`src/rtl/lipsi_ctrl_fsm.sv`:
```
// Lipsi multi-cycle control FSM: decodes the instruction byte and sequences PC,
// accumulator, memory-write and ALU controls with wait states, single-step and halt.
module lipsi_ctrl_fsm #(
  parameter int DATA_W = 8,
  parameter int CNT_W  = 16
) (
  input  logic              clk,
  input  logic              reset,
  input  logic [7:0]        instruction,
  input  logic [DATA_W-1:0] A,
  input  logic              mem_rdy,
  input  logic              step_mode,
  input  logic              step,
  output logic [1:0]        mux_pc_rd,
  output logic              wr_addr,
  output logic              wr_data,
  output logic              pc_en,
  output logic              acc_en,
  output logic              fetch,
  output logic              small_addr,
  output logic [3:0]        alu_ctrl,
  output logic [3:0]        state,
  output logic              halted,
  output logic [CNT_W-1:0]  retired
);

  typedef enum logic [3:0] {
    S_DEC  = 4'd0,
    S_ALU  = 4'd1,
    S_ST   = 4'd2,
    S_BRL  = 4'd3,
    S_LDI1 = 4'd4,
    S_LDI2 = 4'd5,
    S_STI1 = 4'd6,
    S_STI2 = 4'd7,
    S_IMM  = 4'd8,
    S_BR_T = 4'd9,
    S_BR_N = 4'd10,
    S_HALT = 4'd11
  } state_t;

  state_t           state_q, state_d;
  logic [3:0]       alu_q, alu_d;
  logic [CNT_W-1:0] ret_q;
  logic             hold, retire, a_zero;
  logic [1:0]       mux_r;
  logic             wa_r, wd_r, pe_r, ae_r, fe_r, sa_r, ha_r;
  logic             unused_instr_bit;

  assign unused_instr_bit = instruction[3];
  assign a_zero = (A == '0);

  // Wait states hold every non-halt state; step mode additionally holds DEC until a pulse.
  assign hold = (!mem_rdy && state_q != S_HALT) ||
                (state_q == S_DEC && step_mode && !step);

  assign retire = (state_q != S_HALT) && (state_d == S_DEC || state_d == S_HALT);

  always_comb begin
    state_d = S_DEC;
    alu_d   = '0;
    mux_r   = 2'b00;
    wa_r    = 1'b0;
    wd_r    = 1'b0;
    pe_r    = 1'b0;
    ae_r    = 1'b0;
    fe_r    = 1'b0;
    sa_r    = 1'b1;
    ha_r    = 1'b0;
    case (state_q)
      S_DEC: begin
        casez (instruction[7:4])
          4'b0???: begin
            mux_r   = 2'b10;
            alu_d   = {1'b1, instruction[6:4]};
            state_d = S_ALU;
          end
          4'b1000: begin
            wa_r    = 1'b1;
            mux_r   = 2'b10;
            state_d = S_ST;
          end
          4'b1001: begin
            mux_r   = 2'b01;
            wa_r    = 1'b1;
            wd_r    = 1'b1;
            state_d = S_BRL;
          end
          4'b1010: begin
            mux_r   = 2'b10;
            state_d = S_LDI1;
          end
          4'b1011: begin
            mux_r   = 2'b10;
            state_d = S_STI1;
          end
          4'b1100: begin
            pe_r    = 1'b1;
            fe_r    = 1'b1;
            alu_d   = {1'b1, instruction[2:0]};
            state_d = S_IMM;
          end
          4'b1101: begin
            pe_r = 1'b1;
            fe_r = 1'b1;
            case (instruction[1:0])
              2'b00:   state_d = S_BR_T;
              2'b10:   state_d = a_zero ? S_BR_T : S_BR_N;
              2'b11:   state_d = a_zero ? S_BR_N : S_BR_T;
              default: state_d = S_BR_N;
            endcase
          end
          4'b1110: begin
            pe_r    = 1'b1;
            ae_r    = 1'b1;
            fe_r    = 1'b1;
            alu_d   = {2'b01, instruction[1:0]};
            state_d = S_DEC;
          end
          default: begin
            mux_r   = 2'b10;
            fe_r    = 1'b1;
            state_d = S_HALT;
          end
        endcase
      end
      S_ALU, S_IMM, S_LDI2: begin
        pe_r = 1'b1;
        ae_r = 1'b1;
        fe_r = 1'b1;
      end
      S_ST, S_STI2, S_BR_N: begin
        pe_r = 1'b1;
        fe_r = 1'b1;
      end
      S_BRL: begin
        mux_r = 2'b01;
        pe_r  = 1'b1;
        fe_r  = 1'b1;
      end
      S_BR_T: begin
        mux_r = 2'b10;
        pe_r  = 1'b1;
        fe_r  = 1'b1;
      end
      S_LDI1: begin
        mux_r   = 2'b01;
        sa_r    = 1'b0;
        state_d = S_LDI2;
      end
      S_STI1: begin
        wa_r    = 1'b1;
        sa_r    = 1'b0;
        state_d = S_STI2;
      end
      S_HALT: begin
        mux_r   = 2'b11;
        fe_r    = 1'b1;
        ha_r    = 1'b1;
        state_d = S_HALT;
      end
      default: state_d = S_DEC;
    endcase
  end

  // Reset forces the idle output pattern combinationally, independent of the clock.
  always_comb begin
    mux_pc_rd  = mux_r;
    small_addr = sa_r;
    wr_data    = wd_r;
    fetch      = fe_r;
    pc_en      = pe_r & ~hold;
    acc_en     = ae_r & ~hold;
    wr_addr    = wa_r & ~hold;
    halted     = ha_r;
    if (reset) begin
      mux_pc_rd  = 2'b00;
      small_addr = 1'b1;
      wr_data    = 1'b0;
      fetch      = 1'b0;
      pc_en      = 1'b0;
      acc_en     = 1'b0;
      wr_addr    = 1'b0;
      halted     = 1'b0;
    end
  end

  always_ff @(posedge clk or posedge reset) begin
    if (reset) begin
      state_q <= S_DEC;
      alu_q   <= '0;
      ret_q   <= '0;
    end else if (!hold) begin
      state_q <= state_d;
      if (state_q == S_DEC)
        alu_q <= alu_d;
      if (retire && ret_q != '1)
        ret_q <= ret_q + CNT_W'(1);
    end
  end

  assign state    = state_q;
  assign alu_ctrl = alu_q;
  assign retired  = ret_q;

endmodule

```
`config.mk`:
```
export PLATFORM = asap7
export DESIGN_NAME = lipsi_ctrl_fsm
export DESIGN_NICKNAME = d
export VERILOG_FILES = /design/src/rtl/lipsi_ctrl_fsm.sv
export SDC_FILE = /design/constraint.sdc
export NUM_CORES = 1
export LEC_CHECK = 0
export BUFFER_PORTS_ARGS = -buffer_cell BUFx2_ASAP7_75t_R
export CAP_MARGIN = 0
export CORE_MARGIN = 1
export CORE_UTILIZATION = 37
export CORNER = WC
export CTS_BUF_LIST = BUFx4_ASAP7_75t_R
export DETAILED_ROUTE_END_ITERATION = 7
export MAX_ROUTING_LAYER = M5
export PLACE_DENSITY = 0.74
export REMOVE_ABC_BUFFERS = 1
export SYNTH_ARGS = -nofsm -noshare
export SYNTH_HDL_FRONTEND = slang
export SYNTH_SLANG_ARGS = --single-unit
```
`constraint.sdc`:
```
# times in ps, capacitances in fF
create_clock -name clk -period 552 [get_ports clk]
set_clock_uncertainty 20 [all_clocks]
set_input_delay 82.8 -clock clk [delete_from_list [all_inputs] [get_ports clk]]
set_output_delay 82.8 -clock clk [all_outputs]
set_load 0.5 [all_outputs]
```
==> results of run 1 <==
## worst paths after layout
kind / from / endpoint / slack, ps / cells past startpoint
worst min register to register: alu_ctrl[3] / alu_ctrl[3] / 65 / 1
worst max-delay path: state[2] / mux_pc_rd[0] / -21 / 9
worst min-delay path: instruction[7] / alu_ctrl[3] / 37 / 3
max in group asynchronous: reset / retired[12] / 389 / 3
min in group asynchronous: reset / state[2] / 69 / 3
worst max register to register: state[2] / retired[7] / -15 / 10
## cells in the final DEF (no fill, tap or decap), drive strengths merged
master / netlist / final
AND2: 9 / 9
OA31: 1 / 2
OR3: 12 / 12
OA21: 15 / 15
AO221: 2 / 2
INV: 38 / 39
AO21: 10 / 11
XNOR2: 14 / 14
NOR2: 4 / 4
OR2: 3 / 3
AO211: 1 / 1
DFFASRHQN: 24 / 24
OR4: 18 / 18
TIEHI: 1 / 24
AND3: 5 / 5
NAND2: 8 / 8
OA211: 5 / 5
AOI21: 6 / 6
BUF: 10 / 102
XOR2: 1 / 1
AND4: 4 / 4
AO22: 1 / 1
OR5: 3 / 3
OAI21: 1 / 1
OAI22: 1 / 1
## routing by layer
metal / vias up / global-route usage, % / wire, µm
M1: 871 / - / -
M2: 1178 / 15.1 / 222
M3: 125 / 14.5 / 289
M4: 20 / 1.65 / 48
M5: 0 / 2.26 / 16
M6: 0 / - / 0
M7: - / - / 0
## power groups by stage
| stage | combinational, mW | sequential [mW] | clock, mW |
|---|---|---|---|
| 6_report | 0.180 | 0.0801 | 0.0209 |
| 5_1_grt | 0.189 | 0.0814 | 0.0223 |
| 4_1_cts | 0.180 | 0.0800 | 0.0211 |
| 3_5_place_dp | 0.156 | 0.0826 | 0 |
| 3_3_place_gp | 0.154 | 0.0826 | 0 |
| 2_1_floorplan | 0.0940 | 0.0865 | 0 |
## worst reg2reg max path: cells and delay by family, from the launching register on
family	cells	stage delay, ps
compound gates	2	117
simple gates	3	131
buf+inv	4	133
xor+xnor	1	44
flops	1	99
## flip-flops by register name, summed over array words and instances, names as in the netlist
name,cells
alu_ctrl,4
retired,16
state,4
## synthesized netlist by cell type (all sizes together) (4+ instances only)
| library cell | number | area share [%] |
|---|---|---|
| NAND2 | 8 | 2.7 |
| AOI21 | 6 | 2.7 |
| OR4 | 18 | 7.4 |
| AND2 | 9 | 3.1 |
| XNOR2 | 14 | 9.2 |
| AO21 | 10 | 3.5 |
| BUF | 10 | 4.1 |
| DFFASRHQN | 24 | 35 |
| OR3 | 12 | 4.1 |
| NOR2 | 4 | 1.4 |
| AND4 | 4 | 1.6 |
| AND3 | 5 | 1.7 |
| OA21 | 15 | 6.0 |
| INV | 38 | 7.0 |
| OA211 | 5 | 2.3 |
## cell type report
type | instances | area, µm² | share of cell area, %
Multi-Input combinational cell | 126 | 14.1 | 39.3
Sequential cell | 24 | 9.10 | 25.3
Timing Repair Buffer | 99 | 7.79 | 21.6
Inverter | 38 | 1.82 | 5.06
Tap cell | 60 | 1.75 | 4.86
Tie cell | 24 | 1.05 | 2.91
Clock buffer | 3 | 0.306 | 0.850
Clock inverter | 1 | 0.0729 | 0.202
## cells by family (layout without fill, tap and decap cells)
logic type,count (synthesis),in the layout,share of synthesized area (%)
simple gates,66,66,24.6
buf+inv,48,141,11.1
compound gates,43,45,18.9
flops,24,24,35.4
xor+xnor,15,15,9.82
other cells,1,24,0.170
## timing repair
action	in CTS	in global routing
pin swaps	20	8
cloned	2	0
setup buffers	12	0
endpoints found under the setup margin	11	21
gates resized for setup	12	4
==> reports/qor.yml, run 1 <==
setup_path:
  path_buf_inv: 5
  path_class: "flop to output port"
  required_ps: 449
  crit_slowest_cell: "DFFASRHQNx1"
  cp_common_cell: "BUFx6f"
  cp_top_family: "simple AND/OR/NAND/NOR gates"
  arrival_ps: 470
  slowest_delay_ps: 93
  path_cells: "BUFx6f, AND4x2, BUFx6f, INVx3, OR3x1, OR4x1, INVx1, AO21x1, BUFx3"
  crit_fanout: 2
  start_kind: "flop"
  end_kind: "output port"
cts:
  worst_skew_pair.late_latency_ps: 78
  hold_buffers: 0
  root_buffer: "BUFx4"
  h-tree-depth: 1
  cts_tree: "built"
  cts_buffer_depth: 2
  cts_sinks: 24
  clk_pin_slew_ps: 41
  cts_made_buffers: 3
detailed_routing:
  drt_wl_total_um: 577
  route.detailed.drc: 0
  wl_per_cell_um: 1.54
  vias: 2194
  dr.first_iter.drc_count: 44
  avgViaCountPerCell: 5.85
  antenna_left: 0
  drtPass1Iterations: 4
sta:
  holdWs_ps: 37.1
  fin_setup_tns_ps: -130
  fmax_mhz: 1750
  hold_violations: 0
  setup_viol: 14
  min_period_ps: 573
  final.period_utilization_pct: 104
  slew_headroom_pct: 47.8
  max_slew.worst_pin.slew_ps: 167
  drv_slew: 0
  rsz0062_at_grt: "true"
  fin_ws_ps: -20.6
placement:
  post-dp-hpwl_um: 457
  place_area_um2: 33.9
  dpl.cell_count: 357
  io_buffers: 52
  pre_cts_ws_ps: -8.49
  gp_congestion: 0.550
global_route:
  grt_pass1_vias: 2199
  grt_max_degree: 25
  grt_use_total_pct: 9.00
  overflow: 0
  grt_pass1_wl_um: 963
logic_synthesis:
  syn_avg_cell_area_um2: 0.130
  ys_seq_area_share_pct: 35.4
  synth-seq-cells: 24
  ys_async_sr_fraction_pct: 100
  ys.warnings.count: 1
  ys.flop_type: "DFFASRHQNx1"
  synth_cells: 197
  syn_area_um2: 25.7
  synth_cell_types: 35
power:
  pwr-share-comb_pct: 64.1
  vdd_drop_max_mv: 1.85
  power_frac_clock_pct: 7.4
  seq_power_share_pct: 28.5
  finalPower_mw: 0.281
  power_density_nw_per_um2: 7810
  power.switching_mw: 0.105
  cellLeakagePower_nw: 382
  internal_power_mw: 0.176
  p_sw_share_pct: 37.3
cells_and_area:
  num_antenna_cells: 0
  stdcell_count: 375
  final_area_um2: 36.0
  drive_above_1_share_pct: 51.4
  fin_util_pct: 53.8
  area_delta_synth_final_pct: 40.2
  fill_cells: 353
  nNetsFinal: 337
run:
  drv_cap: 0
outcome:
  status: "finished with violations"
  failed_checks: "negative setup slack"
floorplanning:
  start_util_pct: 38.4
  die_h_um: 10.3
  die_w_um: 10.3
  die-area_um2: 107
  io_pins: 54
  core_um2: 66.9
  rows: 30
worst_hold_path:
  min_path_type: "input port to flop"
(Power assumes the default switching activity.)
==> inputs of run 2 (changes only) <==
ABC_AREA = 1   (was unset)
CORE_ASPECT_RATIO = 1.4   (was unset)
PLACE_DENSITY = 0.72   (was 0.74)
==> run 2 against run 1 <==
Compared with the run above: the run now ends clean; synthesized area grew 33%; non-clock buffer count fell by 20; final area up 21%; global-route usage is 0.95 points lower; clock power up 3%; combinational power up 11%; flip-flop and latch count unchanged; sequential share of layout area shrank 4.4 points; via count grew 11%; final cell count is 17% higher; critical path depth shrank 2; first-iteration DRC count decreased by 68%.
==> reports/qor.yml, run 2 <==
outcome:
  status: "completed"
logic_synthesis:
  synth_top_area_share_pct: 26.6
  ys.warnings.count: 1
  synth_cells: 257
  synth_cell_types: 32
  ys_seq_area_share_pct: 26.6
  synth_top_area_cell: "DFFASRHQNx1"
  syn_avg_cell_area_um2: 0.133
  ys.flop_type: "DFFASRHQNx1"
  synth-seq-cells: 24
  syn_area_um2: 34.2
  synth_most_common_cell: "INVx1"
  synth_area_leaders: "DFFASRHQNx1 27%, NAND3x2 9.4%, OAI21x1 7.9%, NOR2x1 6.9%, NAND2x2 6.8%"
  ys_async_sr_fraction_pct: 100
  synthTopCellsByCount: "35 x INVx1, 27 x NOR2x1, 24 x DFFASRHQNx1, 23 x OAI21x1, 17 x AO21x1"
global_route:
  grt_pass1_vias: 2487
  grt.busiest_layer: "M3"
  grt_pass1_wl_mm: 1.11
  overflow: 0
  grtUsagem4_pct: 1.62
  grtUsagem3_pct: 14.2
  grt_use_total_pct: 8.05
  grt_max_degree: 21
  use_m2_pct: 12.6
cells_and_area:
  area_delta_synth_final_pct: 27.7
  num_antenna_cells: 0
  final_area_um2: 43.6
  fill_cells: 473
  drive_above_1_share_pct: 45.4
  mostFrequentLayoutCell: "BUFx2"
  nNetsFinal: 377
  largest_reg_flops: 16
  final_cell_mix: "67 x BUFx2, 32 x INVx1, 27 x NOR2x1"
cts:
  root_buffer: "BUFx4"
  worst_skew_pair.late_latency_ps: 79
  cts_sinks: 24
  h-tree-depth: 1
  clk_pin_slew_ps: 44
  cts_made_buffers: 3
  cts_tree: "built"
  cts_buffer_depth: 2
worst_hold_path:
  min_path_type: "input port to async pin"
detailed_routing:
  avgViaCountPerCell: 5.58
  route.detailed.drc: 0
  drtPass1Iterations: 2
  wl_per_cell_um: 1.53
  vias: 2437
  dr.first_iter.drc_count: 14
  antenna_left: 0
  drt_wl_total_um: 669
floorplanning:
  start_util_pct: 38.4
  die-area_um2: 135
  die_h_um: 13.4
  die_w_um: 10.1
  rows: 41
  core_um2: 89.1
  io_pins: 54
sta:
  drv_slew: 0
  setup_viol: 0
  hold_violations: 0
  slew_headroom_pct: 55.2
  final.period_utilization_pct: 97.5
  fmax_mhz: 1860
  max_slew.worst_pin.slew_ps: 143
  min_period_ps: 538
  fin_ws_ps: 13.7
  rsz0062_at_grt: "true"
placement:
  gp_congestion: 0.574
  post-dp-hpwl_um: 517
  place_area_um2: 41.5
  pre_cts_ws_ps: 9.68
  io_buffers: 52
power:
  cellLeakagePower_nw: 475
  power_density_nw_per_um2: 6190
  vdd_drop_max_mv: 2.18
setup_path:
  crit_fanout: 5
  arrival_ps: 436
  cp-startpoint: "state[3]"
  end_kind: "output port"
  start_kind: "flop"
  path_class: "flop to output port"
  required_ps: 449
  worst_r2r_startpoint: "state[3]"
run:
  drv_cap: 0
-- run 2: changes by cell type in the layout (fill, tap and decap cells not counted), moves of 12 or more --
cell	before	now
XOR2x2	1	13
OR4x1	14	0
NOR2x1	3	27
BUFx2	84	67
NAND2x2	1	16
OAI21x1	1	23
-- run 2: what timing repair did --
action / 4_1_cts / 5_1_grt
cloned: 0 / 2
setup endpoints to repair: 3 / 19
setup buffers: 8 / 5
hold endpoints to repair: 4 / 0
pin swaps: 2 / 15
resized for setup: 2 / 15
hold buffers: 1 / 0
-- run 2: worst paths after layout --
path,cells past startpoint,endpoint,slack (ps)
min reg2reg,2,retired[15],86
min,3,alu_ctrl[1],22
max in group asynchronous,4,retired[2],355
max reg2reg,12,retired[2],18
max,7,acc_en,14
min in group clk,3,alu_ctrl[0],41
-- run 2: stage by stage --
step | hold slack [ps] | total power, mW | util, % | cells | setup TNS (ps)
CTS | 21.2 | 0.259 | 47.9 | 430 | 0
floorplan | 80.1 | 0.188 | - | 272 | -2011
global route | 21.0 | 0.282 | 49.0 | 437 | -6.50
finish | 21.6 | 0.270 | 49.0 | 437 | 0
global placement | 83.9 | 0.231 | 46.6 | 417 | 0
detailed placement | 84.2 | 0.232 | 46.6 | 417 | 0
-- run 2: final cells by class --
| type | instances | area (µm²) | share of cell area (%) |
|---|---|---|---|
| multi-input combinational | 179 | 22.0 | 50.5 |
| sequential | 24 | 9.10 | 20.9 |
| timing repair buffer | 79 | 6.46 | 14.8 |
| tap | 82 | 2.39 | 5.48 |
| inverter | 45 | 2.22 | 5.08 |
| tie | 24 | 1.05 | 2.41 |
| clock buffer | 3 | 0.306 | 0.702 |
| clock inverter | 1 | 0.0729 | 0.167 |
-- run 2: power by group --
| part | switching, mW | internal, mW |
|---|---|---|
| combinational | 0.116 | 0.0822 |
| sequential | 0.00733 | 0.0421 |
| clock | 0.0132 | 0.00834 |
| total | 0.137 | 0.133 |
-- run 2: logic make-up after synthesis --
logic type | Yosys count | synth area share [%]
other | 1 | 0.128
and+or+nand+nor | 102 | 37.9
DFF | 24 | 26.6
xor gates and xnor gates | 13 | 6.10
AOI/OAI and AO/OA | 64 | 20.1
buffers and inverters | 53 | 9.09
-- run 2: critical path, cell delays in order (launching register included) --
cell         delay, ps
DFFASRHQNx1        114
BUFx6f              40
NAND3x2             22
OR3x1               56
NAND2x2             25
INVx3               17
OA211x2             54
BUFx3               29
-- run 2: per-layer routing --
metal	vias up	routed length, µm
M1	986	-
M4	21	47
M2	1318	232
M5	0	15
M7	-	0
M3	112	373
M6	0	0
